$ cat src/rtl/lsu_pkg.sv
// Shared load-unit constants: funct3 load encodings, byte-lane patterns and FSM state type.
package lsu_pkg;

  localparam logic [2:0] F3_LB  = 3'b000;
  localparam logic [2:0] F3_LH  = 3'b001;
  localparam logic [2:0] F3_LW  = 3'b010;
  localparam logic [2:0] F3_LBU = 3'b100;
  localparam logic [2:0] F3_LHU = 3'b101;

  localparam logic [3:0] LANE_B0  = 4'b0001;
  localparam logic [3:0] LANE_B1  = 4'b0010;
  localparam logic [3:0] LANE_B2  = 4'b0100;
  localparam logic [3:0] LANE_B3  = 4'b1000;
  localparam logic [3:0] LANE_HLO = 4'b0011;
  localparam logic [3:0] LANE_HHI = 4'b1100;
  localparam logic [3:0] LANE_W   = 4'b1111;

  typedef enum logic [1:0] {
    ST_IDLE  = 2'd0,
    ST_ISSUE = 2'd1,
    ST_WAIT  = 2'd2,
    ST_RESP  = 2'd3
  } state_t;

endpackage

$ cat src/rtl/encoder_4to2.sv
// Lane-select to byte-offset encoder; the lowest set lane bit wins.
module encoder_4to2 (
  input  logic [3:0] lane,
  output logic [1:0] off,
  output logic       nz
);

  always_comb begin
    nz  = |lane;
    off = 2'd0;
    if (lane[0])      off = 2'd0;
    else if (lane[1]) off = 2'd1;
    else if (lane[2]) off = 2'd2;
    else if (lane[3]) off = 2'd3;
  end

endmodule

$ cat src/rtl/lsu_load_aligner.sv
// Load aligner: validates lane/size/offset, issues a word read, then extracts and extends the loaded bytes.
module lsu_load_aligner
  import lsu_pkg::*;
#(
  parameter int TIMEOUT_CYCLES = 16
) (
  input  logic        i_clk,
  input  logic        i_reset,
  input  logic        i_req_valid,
  output logic        o_req_ready,
  input  logic [31:0] i_req_addr,
  input  logic [3:0]  i_req_lane,
  input  logic [2:0]  i_req_funct3,
  input  logic [4:0]  i_req_rd,
  output logic        o_mem_rd_en,
  output logic [31:0] o_mem_addr,
  input  logic        i_mem_rvalid,
  input  logic [31:0] i_mem_rdata,
  output logic        o_rsp_valid,
  input  logic        i_rsp_ready,
  output logic [31:0] o_rsp_data,
  output logic [4:0]  o_rsp_rd,
  output logic        o_rsp_err
);

  localparam int CNT_W = $clog2(TIMEOUT_CYCLES);
  localparam logic [CNT_W-1:0] CNT_LAST = CNT_W'(TIMEOUT_CYCLES - 1);

  state_t           state;
  logic [CNT_W-1:0] cnt;
  logic [31:0]      addr_q;
  logic [2:0]       funct3_q;
  logic [4:0]       rd_q;
  logic [31:0]      data_q;
  logic             err_q;

  logic [1:0]       lane_off;
  logic             lane_nz;
  logic             req_legal;

  function automatic logic funct3_ok(input logic [2:0] f3);
    case (f3)
      F3_LB, F3_LH, F3_LW, F3_LBU, F3_LHU: funct3_ok = 1'b1;
      default:                             funct3_ok = 1'b0;
    endcase
  endfunction

  // Size comes from funct3[1:0]: 00 byte, 01 half, 10 word.
  function automatic logic lane_ok(input logic [2:0] f3, input logic [3:0] lane);
    case (f3[1:0])
      2'b00:   lane_ok = (lane == LANE_B0) || (lane == LANE_B1) ||
                         (lane == LANE_B2) || (lane == LANE_B3);
      2'b01:   lane_ok = (lane == LANE_HLO) || (lane == LANE_HHI);
      2'b10:   lane_ok = (lane == LANE_W);
      default: lane_ok = 1'b0;
    endcase
  endfunction

  function automatic logic [31:0] extract(input logic [31:0] rdata, input logic [1:0] off,
                                          input logic [2:0] f3);
    logic [31:0] shifted;
    logic [7:0]  b;
    logic [15:0] h;
    shifted = rdata >> {off, 3'b000};
    b = shifted[7:0];
    h = off[1] ? rdata[31:16] : rdata[15:0];
    case (f3)
      F3_LB:   extract = {{24{b[7]}}, b};
      F3_LBU:  extract = {24'd0, b};
      F3_LH:   extract = {{16{h[15]}}, h};
      F3_LHU:  extract = {16'd0, h};
      default: extract = rdata;
    endcase
  endfunction

  encoder_4to2 u_enc (
    .lane (i_req_lane),
    .off  (lane_off),
    .nz   (lane_nz)
  );

  assign req_legal = funct3_ok(i_req_funct3) && lane_ok(i_req_funct3, i_req_lane) &&
                     lane_nz && (lane_off == i_req_addr[1:0]);

  assign o_req_ready = (state == ST_IDLE);
  assign o_mem_rd_en = (state == ST_ISSUE);
  assign o_rsp_valid = (state == ST_RESP);
  assign o_mem_addr  = {addr_q[31:2], 2'b00};
  assign o_rsp_data  = data_q;
  assign o_rsp_rd    = rd_q;
  assign o_rsp_err   = err_q;

  always_ff @(posedge i_clk) begin
    if (i_reset) begin
      state    <= ST_IDLE;
      cnt      <= '0;
      addr_q   <= '0;
      funct3_q <= '0;
      rd_q     <= '0;
      data_q   <= '0;
      err_q    <= 1'b0;
    end else begin
      case (state)
        ST_IDLE: begin
          if (i_req_valid) begin
            addr_q   <= i_req_addr;
            funct3_q <= i_req_funct3;
            rd_q     <= i_req_rd;
            if (req_legal) begin
              state <= ST_ISSUE;
            end else begin
              // Illegal requests never touch memory.
              state  <= ST_RESP;
              data_q <= '0;
              err_q  <= 1'b1;
            end
          end
        end
        ST_ISSUE: begin
          state <= ST_WAIT;
          cnt   <= '0;
        end
        ST_WAIT: begin
          if (i_mem_rvalid) begin
            state  <= ST_RESP;
            data_q <= extract(i_mem_rdata, addr_q[1:0], funct3_q);
            err_q  <= 1'b0;
          end else if (cnt == CNT_LAST) begin
            state  <= ST_RESP;
            data_q <= '0;
            err_q  <= 1'b1;
          end else begin
            cnt <= cnt + CNT_W'(1);
          end
        end
        ST_RESP: begin
          if (i_rsp_ready) state <= ST_IDLE;
        end
        default: state <= ST_IDLE;
      endcase
    end
  end

endmodule

$ cat config.mk
export PLATFORM = asap7
export DESIGN_NAME = lsu_load_aligner
export DESIGN_NICKNAME = d
export VERILOG_FILES = /design/src/rtl/lsu_pkg.sv /design/src/rtl/encoder_4to2.sv /design/src/rtl/lsu_load_aligner.sv
export SDC_FILE = /design/constraint.sdc
export NUM_CORES = 1
export LEC_CHECK = 0
export BUFFER_PORTS_ARGS = -buffer_cell BUFx2_ASAP7_75t_R
export CORE_UTILIZATION = 35
export CORNER = WC
export DETAILED_ROUTE_END_ITERATION = 10
export PLACE_DENSITY = 0.57
export SLEW_MARGIN = 20
export SYNTH_ARGS = -nofsm -noshare
export SYNTH_HDL_FRONTEND = slang
export SYNTH_HIERARCHICAL = 1
export SYNTH_MINIMUM_KEEP_SIZE = 0
export SYNTH_SLANG_ARGS = --single-unit
$ cat constraint.sdc
# times in ps, capacitances in fF
create_clock -name i_clk -period 900 [get_ports i_clk]
set_input_delay 135 -clock i_clk [delete_from_list [all_inputs] [get_ports i_clk]]
set_output_delay 135 -clock i_clk [all_outputs]
set_load 5 [all_outputs]
==> results of run 1 <==
[worst max-delay path, cell delays in order, from the launching register on]
cell and delay, ps:
DFFHQNx1 119, AND2x2 95, BUFx2 100, BUFx2 69
[power groups by stage]
stage	registers [uW]	clock network [uW]	logic, uW
final	94.2	62.3	64.5
after global routing	94.6	65.8	67.8
after CTS	94.2	63.5	64.9
after detailed placement	97.6	0	64.7
after global placement	97.7	0	64.2
after floorplan	96.1	0	61.5
[final timing paths]
path / start / endpoint / cells past startpoint
worst min register to register: o_rsp_err$_SDFFE_PP0P_ / o_rsp_err$_SDFFE_PP0P_ / 1
worst max-delay path: state[1]$_SDFFE_PP0P_ / o_req_ready / 3
worst min-delay path: i_reset / state[0]$_SDFFE_PP0P_ / 2
worst max register to register: addr_q[1]$_SDFFE_PP0P_ / o_rsp_data[11]$_SDFFE_PP0P_ / 6
[logic make-up (layout without fill, tap and decap cells)]
| kind of cell | count (synthesis) | in the layout | share of synthesized area (%) |
|---|---|---|---|
| AND/OR/NAND/NOR | 62 | 62 | 8.69 |
| flip-flops | 79 | 79 | 35.7 |
| other | 1 | 2 | 0.0677 |
| buffers and inverters | 233 | 262 | 23.5 |
| XOR/XNOR | 5 | 5 | 1.26 |
| AO/OA/AOI/OAI | 183 | 183 | 30.9 |
[per-stage QoR]
stage | util, % | instances | worst slack [ps]
3_3_place_gp | 37.0 | 677 | 342
6_report | 38.2 | 693 | 283
2_1_floorplan | - | 564 | 434
4_1_cts | 38.2 | 693 | 276
3_5_place_dp | 37.0 | 677 | 329
5_1_grt | 38.2 | 693 | 262
[placed cells by master, fill, tap and decap left out]
master,n
AOI21x1,2
BUFx4,9
BUFx24,1
OA21x2,14
AO22x1,8
TIELOx1,2
INVx2,2
AO21x1,60
NOR2x1,8
BUFx4f,1
AO32x1,41
INVx3,3
AND3x1,8
XNOR2x1,1
AND4x1,1
OA211x2,43
OR2x2,2
NAND2x1,25
BUFx2,155
AO221x1,9
OR3x1,1
OR4x1,2
XNOR2x2,4
INVx1,89
BUFx10,2
AND2x4,2
AO21x2,1
AND2x2,12
AOI211x1,3
DFFHQNx1,79
OAI21x1,2
OR4x2,1
[cell type report]
cell class | instances | area [sq um] | share of cell area (%)
Tie cell | 2 | 0.0875 | 0.125
Inverter | 91 | 4.01 | 5.74
Clock buffer | 13 | 1.88 | 2.69
Clock inverter | 3 | 0.219 | 0.313
Sequential cell | 79 | 23.0 | 33.0
Multi-Input combinational cell | 250 | 26.4 | 37.8
Timing Repair Buffer | 155 | 11.3 | 16.2
Tap cell | 100 | 2.92 | 4.18
[flip-flops by register name, summed over array words and instances (netlist names)]
name / count
o_rsp_data: 32
funct3_q: 3
o_rsp_err: 1
state: 2
o_rsp_rd: 5
addr_q: 32
cnt: 4
[synth_stat cells]
master    count  share of area, %
AND2x4        2              0.45
NAND2x1      25               3.4
AO21x1       60               8.1
DFFHQNx1     79                36
INVx2         1             0.090
XNOR2x2       4              0.99
TIELOx1       1             0.068
AO22x1        8               1.6
INVx1        90               6.1
OA21x2       14               2.2
OR4x1         2              0.32
BUFx3        30               4.1
AND4x1        1              0.16
AND2x2       12               1.6
NOR2x1        8               1.1
AO21x2        1              0.16
AO221x1       9               2.0
BUFx2       106                12
OAI21x1       2              0.36
OR3x1         1              0.14
OR4x2         1              0.18
OA211x2      43               7.8
AND3x1        8               1.1
OR2x2         2              0.27
AOI211x1      3              0.81
BUFx6f        4              0.90
XNOR2x1       1              0.27
BUFx4f        2              0.36
AO32x1       41               7.4
AOI21x1       2              0.36
[per-layer routing]
layer  track usage, %  vias to the layer above  wire [um]
M7                  0                        -          0
M6                  0                        0          0
M5               2.83                        0         65
M4               3.38                       71        189
M3               12.6                      334        635
M2               16.6                     2510        564
M1                  -                     1858          -
==> impl_metrics.toml, run 1 <==
[placed_design]
routabilityCongestion = 0.563
dp_hpwl_um = 1070
io_buffers = 151
placed_cell_area_sq_um = 67.7

[sta]
skew_ps = 6.25
fmax_mhz = 1620
fin_crit_sh_pct = 68.5
tightest_slew_ps = 236
fin_crit_ps = 617
tns_ps = 0
hold_viol_final = 0
setup_violations = 0
holdWs_ps = 69.7
max_slew_margin_pct = 26.2
rsz0062_at_grt = "false"
maxSlewViolCount = 0

[setup_path]
reg2reg_slack_ps = 347
cp-start-kind = "flip-flop"
path_max_fanout = 23
critical_path_class = "flip-flop to primary output"
endpoint_kind = "primary output"
worstPathRequired_ps = 765
cp.arrival_ps = 482

[power_and_ir_drop]
total_power_uw = 221
p_per_area_nw_per_um2 = 3170
pwr-share-clk_pct = 28.2
power_switching_uw = 68.0
switching_share_pct = 30.8
p_int_uw = 152
pwr-share-comb_pct = 29.2
power.leakage_uw = 0.829
vdd.ir_drop.worst_mv = 0.798
pwr-share-seq_pct = 42.6

[clock_tree]
cts_htree_levels = 3
clkLatencyLatePin_ps = 93
cts_buffers = 9
clkSinkCount = 79
cts_hold_buf = 0
cts_setup_buffers = 0
cts_root_buffer = "BUFx4"
cts_buffer_depth = 2
cts_tree = "done"
path_clk_slew_ps = 38
cts-resized-gates = 0

[routing]
routedWlPerCell_um = 2.10
dr.pass1.iters = 4
routed-via-count = 4773
drc_errors = 0
vias_per_cell = 6.89
drtIter0Drc = 144
drt_wl_total_um = 1450
ant_nets = 0

[grt]
grt_max_degree = 51
grt_first_pass_wirelength_um = 2260
grt_overflow = 0
first_global_vias = 4567
globalRouteTotalUtil_pct = 7.16

[floorplan]
fp.dieArea_sq_um = 243
design.portCount = 154
core_sq_um = 183
die_w_um = 15.6
die_y_um = 15.6
rows = 50
start_util_pct = 35.3

[worst_hold_path]
hold_class = "input pin to flip-flop"

[synth]
ys_types = 30
seq_area_frac_synth_pct = 35.7
postSynthAreaPerCell_sq_um = 0.115
synthesis.area_sq_um = 64.6
yosys_warnings = 33
syn_inst = 563
ys_seq_elements = 79

[final_layout]
antenna_cells = 0
fillers = 919
fin_nets = 669
design_area_sq_um = 69.8
areaGrowthSynthToFinish_pct = 8.06
drive_gt1_share_pct = 42.5

[run]
maxCapViolCount = 0

[status]
outcome = "finished clean"
Note: power is estimated with default switching activity, not from simulation.
==> run 2, diff against run 1 <==
==> constraint.sdc (replaced) <==
# times in ps, capacitances in fF
create_clock -name i_clk -period 630 [get_ports i_clk]
set_input_delay 94.5 -clock i_clk [delete_from_list [all_inputs] [get_ports i_clk]]
set_output_delay 94.5 -clock i_clk [all_outputs]
set_load 5 [all_outputs]
==> impl_metrics.toml, run 2 (synthesis results as in run 1) <==
[setup_path]
r2r-end = "o_rsp_data[11]$_SDFFE_PP0P_"
worstPathRequired_ps = 536
critical_path_class = "flip-flop to primary output"
path_max_fanout = 41
r2r.worst_path.cells = 7
cp-start-kind = "flip-flop"
cp.arrival_ps = 474
reg2reg_slack_ps = 164
endpoint_kind = "primary output"
r2r_start = "addr_q[1]$_SDFFE_PP0P_"

[floorplan]
die_w_um = 15.6
core_sq_um = 183
design.portCount = 154
fp.dieArea_sq_um = 243
start_util_pct = 35.3
die_y_um = 15.6
rows = 50

[worst_hold_path]
hold_class = "input pin to flip-flop"
whs_endpoint = "state[0]$_SDFFE_PP0P_"
hold_start = "i_reset"
min_path_cells = 2

[sta]
skew_ps = 6.41
max_slew_margin_pct = 27.8
tns_ps = 0
setup_violations = 0
rsz0062_at_grt = "false"
fin_crit_ps = 568
tightest_slew_ps = 231
holdWs_ps = 31.4
fin_crit_sh_pct = 90.2
fin_ws_ps = 61.8
fmax_mhz = 1760
hold_viol_final = 0
maxSlewViolCount = 0

[clock_tree]
clkLatencyLatePin_ps = 92
cts-resized-gates = 0
clkSinkCount = 79
cts_setup_buffers = 0
cts_tree = "done"
cts_buffers = 9
path_clk_slew_ps = 36
cts_htree_levels = 3
cts_buffer_depth = 2
cts_root_buffer = "BUFx4"
cts_hold_buf = 0

[grt]
grt_first_pass_wirelength_um = 2230
grt_max_degree = 74
grt_overflow = 0
first_global_vias = 4524
globalRouteTotalUtil_pct = 7.13

[power_and_ir_drop]
power.leakage_uw = 0.828
p_per_area_nw_per_um2 = 4270
vdd.ir_drop.worst_mv = 0.997

[routing]
vias_per_cell = 6.79
routedWlPerCell_um = 2.05
drtIter0Drc = 165
ant_nets = 0
drc_errors = 0
drt_wl_total_um = 1430
routed-via-count = 4729
dr.pass1.iters = 4

[final_layout]
design_area_sq_um = 69.7
drive_gt1_share_pct = 42.8
mostFrequentLayoutCell = "BUFx2"
final_cell_mix = "BUFx2 (157), INVx1 (89), DFFHQNx1 (79)"
antenna_cells = 0
fin_nets = 673
areaGrowthSynthToFinish_pct = 7.94
fin_util_pct = 38.1

[run]
maxCapViolCount = 0

[placed_design]
routabilityCongestion = 0.572
placed_cell_area_sq_um = 67.9
place_ws_ps = 119
dp_hpwl_um = 1060
io_buffers = 151

[status]
outcome = "finished clean"
==> run 2: cell types whose count changed in the layout (fill, tap and decap cells not counted), sizes merged <==
cell,delta
INV,-1
BUF,+4
==> run 2: critical path, stage by stage, from the launching register on <==
cell      delay [ps]
DFFHQNx1         121
AND2x2            52
BUFx2            113
BUFx2             83
==> run 2: worst max path at each step <==
stage,startpoint,to,cells after the start
after floorplan,i_req_lane[2],o_rsp_data[23]$_SDFFE_PP0P_,10
after global placement,i_req_lane[2],o_rsp_data[26]$_SDFFE_PP0P_,9
after detailed placement,i_req_lane[2],o_rsp_data[9]$_SDFFE_PP0P_,9
after CTS,state[1]$_SDFFE_PP0P_,o_req_ready,3
after global routing,state[1]$_SDFFE_PP0P_,o_req_ready,3
final,state[1]$_SDFFE_PP0P_,o_req_ready,3
==> run 2: per-layer routing <==
metal	vias up	track usage [%]	wire length [um]	share of wire, %
M1	1866	-	-	-
M2	2443	15.5	544	38
M3	345	12.7	612	43
M4	75	4.69	205	14
M5	0	2.38	62	4.4
M6	0	0	0	0
M7	-	0	0	0
==> run 2: cell type report <==
cell class              count  area [sq um]
clock buffers              13          1.39
clock inverters             2         0.175
fillers                   941           113
inverters                  91          4.01
multi-input cells         250          26.4
flip-flops and latches     79          23.0
well taps                 100          2.92
tie cells                   2        0.0875
repair buffers            159          11.8
==> run 2: per-stage QoR <==
stage / cells / total power [uW]
2_1_floorplan: 564 / 225
3_3_place_gp: 679 / 231
3_5_place_dp: 679 / 232
4_1_cts: 694 / 300
5_1_grt: 696 / 309
6_report: 696 / 298
==> run 2: power breakdown <==
group	total (uW)	switching (uW)	internal (uW)
logic	94.2	51.7	41.9
registers	133	3.35	130
clock network	70.5	39.2	31.3
total	298	94.2	203
==> run 3, diff against run 2 <==
--- a/config.mk
+++ b/config.mk
@@ -6,6 +6,7 @@
 export NUM_CORES = 1
 export LEC_CHECK = 0
 export BUFFER_PORTS_ARGS = -buffer_cell BUFx2_ASAP7_75t_R
+export CORE_MARGIN = 2
 export CORE_UTILIZATION = 35
 export CORNER = WC
 export DETAILED_ROUTE_END_ITERATION = 10
==> impl_metrics.toml, run 3 (synthesis results as in run 1) <==
[setup_path]
critical_path_class = "flip-flop to flip-flop"
r2r-end = "o_rsp_data[8]$_SDFFE_PP0P_"
path_max_fanout = 14
crit_slowest_cell = "DFFHQNx1"
r2r_start = "addr_q[1]$_SDFFE_PP0P_"
crit_chain = "INVx2, OA211x2, AO21x1, AND3x1, AO221x1, AO32x1"
reg2reg_slack_ps = 155
cp.arrival_ps = 546
max_stage_delay_ps = 125
worstPathRequired_ps = 702
endpoint_kind = "flip-flop"
cp-start-kind = "flip-flop"
r2r.worst_path.cells = 6

[worst_hold_path]
hold_class = "input pin to flip-flop"
min_path_cells = 2
whs_endpoint = "state[0]$_SDFFE_PP0P_"
hold_start = "i_reset"

[floorplan]
core_sq_um = 179
design.portCount = 154
rows = 49
die_y_um = 17.6
fp.dieArea_sq_um = 309
die_w_um = 17.6
start_util_pct = 36.2

[power_and_ir_drop]
switching_share_pct = 31.1
p_int_uw = 210
p_per_area_nw_per_um2 = 4370
pwr-share-clk_pct = 25.3
vdd.ir_drop.worst_mv = 1.10
power_switching_uw = 94.9
pwr-share-comb_pct = 31.0
pwr-share-seq_pct = 43.7
power.leakage_uw = 0.834

[clock_tree]
cts_root_buffer = "BUFx4"
cts_buffer_depth = 2
cts_setup_buffers = 0
clkSinkCount = 79
path_clk_slew_ps = 35
clkLatencyLatePin_ps = 93
cts_hold_buf = 0
cts_buffers = 9
cts_tree = "done"
cts-resized-gates = 0
cts_htree_levels = 3

[final_layout]
drive_gt1_share_pct = 42.8
layoutNonFillerInstCount = 694
antenna_cells = 0
final_cell_mix = "BUFx2 (158), INVx1 (89), DFFHQNx1 (79)"
fin_nets = 673
areaGrowthSynthToFinish_pct = 8.19
mostFrequentLayoutCell = "BUFx2"

[run]
maxCapViolCount = 0

[grt]
first_global_vias = 4499
grt_max_degree = 52
grt_first_pass_wirelength_um = 2420
grt_overflow = 0
globalRouteTotalUtil_pct = 6.30

[routing]
drc_errors = 0
drtIter0Drc = 106
drt_wl_total_um = 1640
dr.pass1.iters = 4
routed-via-count = 4740
ant_nets = 0
routedWlPerCell_um = 2.36
vias_per_cell = 6.83

[sta]
tightest_slew_ps = 227
max_slew_margin_pct = 28.9
setup_violations = 0
skew_ps = 5.82
fin_ws_ps = 155
fin_crit_sh_pct = 75.4
tns_ps = 0
hold_viol_final = 0
rsz0062_at_grt = "false"
fmax_mhz = 2110
maxSlewViolCount = 0
fin_crit_ps = 475

[status]
outcome = "finished clean"

[placed_design]
place_ws_ps = 122
dp_cells = 679
io_buffers = 151
routabilityCongestion = 0.551
dp_hpwl_um = 1270
## run 3: how the worst max path moves through the flow
| stage | startpoint | endpoint | depth (start not counted) | slack, ps |
|---|---|---|---|---|
| 2_1_floorplan | i_req_lane[2] | o_rsp_data[23]$_SDFFE_PP0P_ | 10 | 205 |
| 3_3_place_gp | i_req_lane[2] | o_rsp_data[18]$_SDFFE_PP0P_ | 9 | 126 |
| 3_5_place_dp | i_req_lane[2] | o_rsp_data[22]$_SDFFE_PP0P_ | 9 | 122 |
| 4_1_cts | addr_q[1]$_SDFFE_PP0P_ | o_rsp_data[8]$_SDFFE_PP0P_ | 6 | 155 |
| 5_1_grt | addr_q[1]$_SDFFE_PP0P_ | o_rsp_data[8]$_SDFFE_PP0P_ | 6 | 138 |
| 6_report | addr_q[1]$_SDFFE_PP0P_ | o_rsp_data[8]$_SDFFE_PP0P_ | 6 | 155 |
## run 3: cell type report
class	instances	area, sq um
flip-flops and latches	79	23.0
inverters	91	4.01
repair buffers	159	11.8
fillers	919	109
clock inverters	2	0.146
well taps	98	2.86
tie cells	2	0.0875
clock buffers	13	1.62
multi-input cells	250	26.4
## run 3: through the flow
step	instance area [sq um]	hold WS, ps	total power, uW	util, %
after floorplan	64.6	82.5	225	-
after global placement	67.8	87.0	231	38.0
after detailed placement	68.1	86.8	233	38.1
after CTS	69.9	27.5	308	39.1
after global routing	69.9	23.9	316	39.1
final	69.9	32.2	306	39.1
## run 3: layer usage
| layer | vias to the layer above | routed length [um] | global-route usage (%) |
|---|---|---|---|
| M1 | 1866 | - | - |
| M2 | 2460 | 598 | 12.6 |
| M3 | 332 | 715 | 11.5 |
| M4 | 82 | 232 | 4.38 |
| M5 | 0 | 93 | 2.58 |
| M6 | 0 | 0 | 0 |
| M7 | - | 0 | 0 |
## run 3: worst max-delay path: cells and delay by family (launching register included)
| family | cells | cell delay [ps] |
|---|---|---|
| flops | 1 | 125 |
| compound gates | 4 | 179 |
| simple gates | 1 | 71 |
| buf+inv | 1 | 76 |
## run 3: power by group through the flow
stage | registers, uW | clock network, uW | logic [uW]
finish | 134 | 77.3 | 94.6
global placement | 138 | 0 | 93.2
CTS | 134 | 79.3 | 95.2
floorplan | 137 | 0 | 87.6
detailed placement | 138 | 0 | 95.0
global route | 134 | 83.0 | 99.5
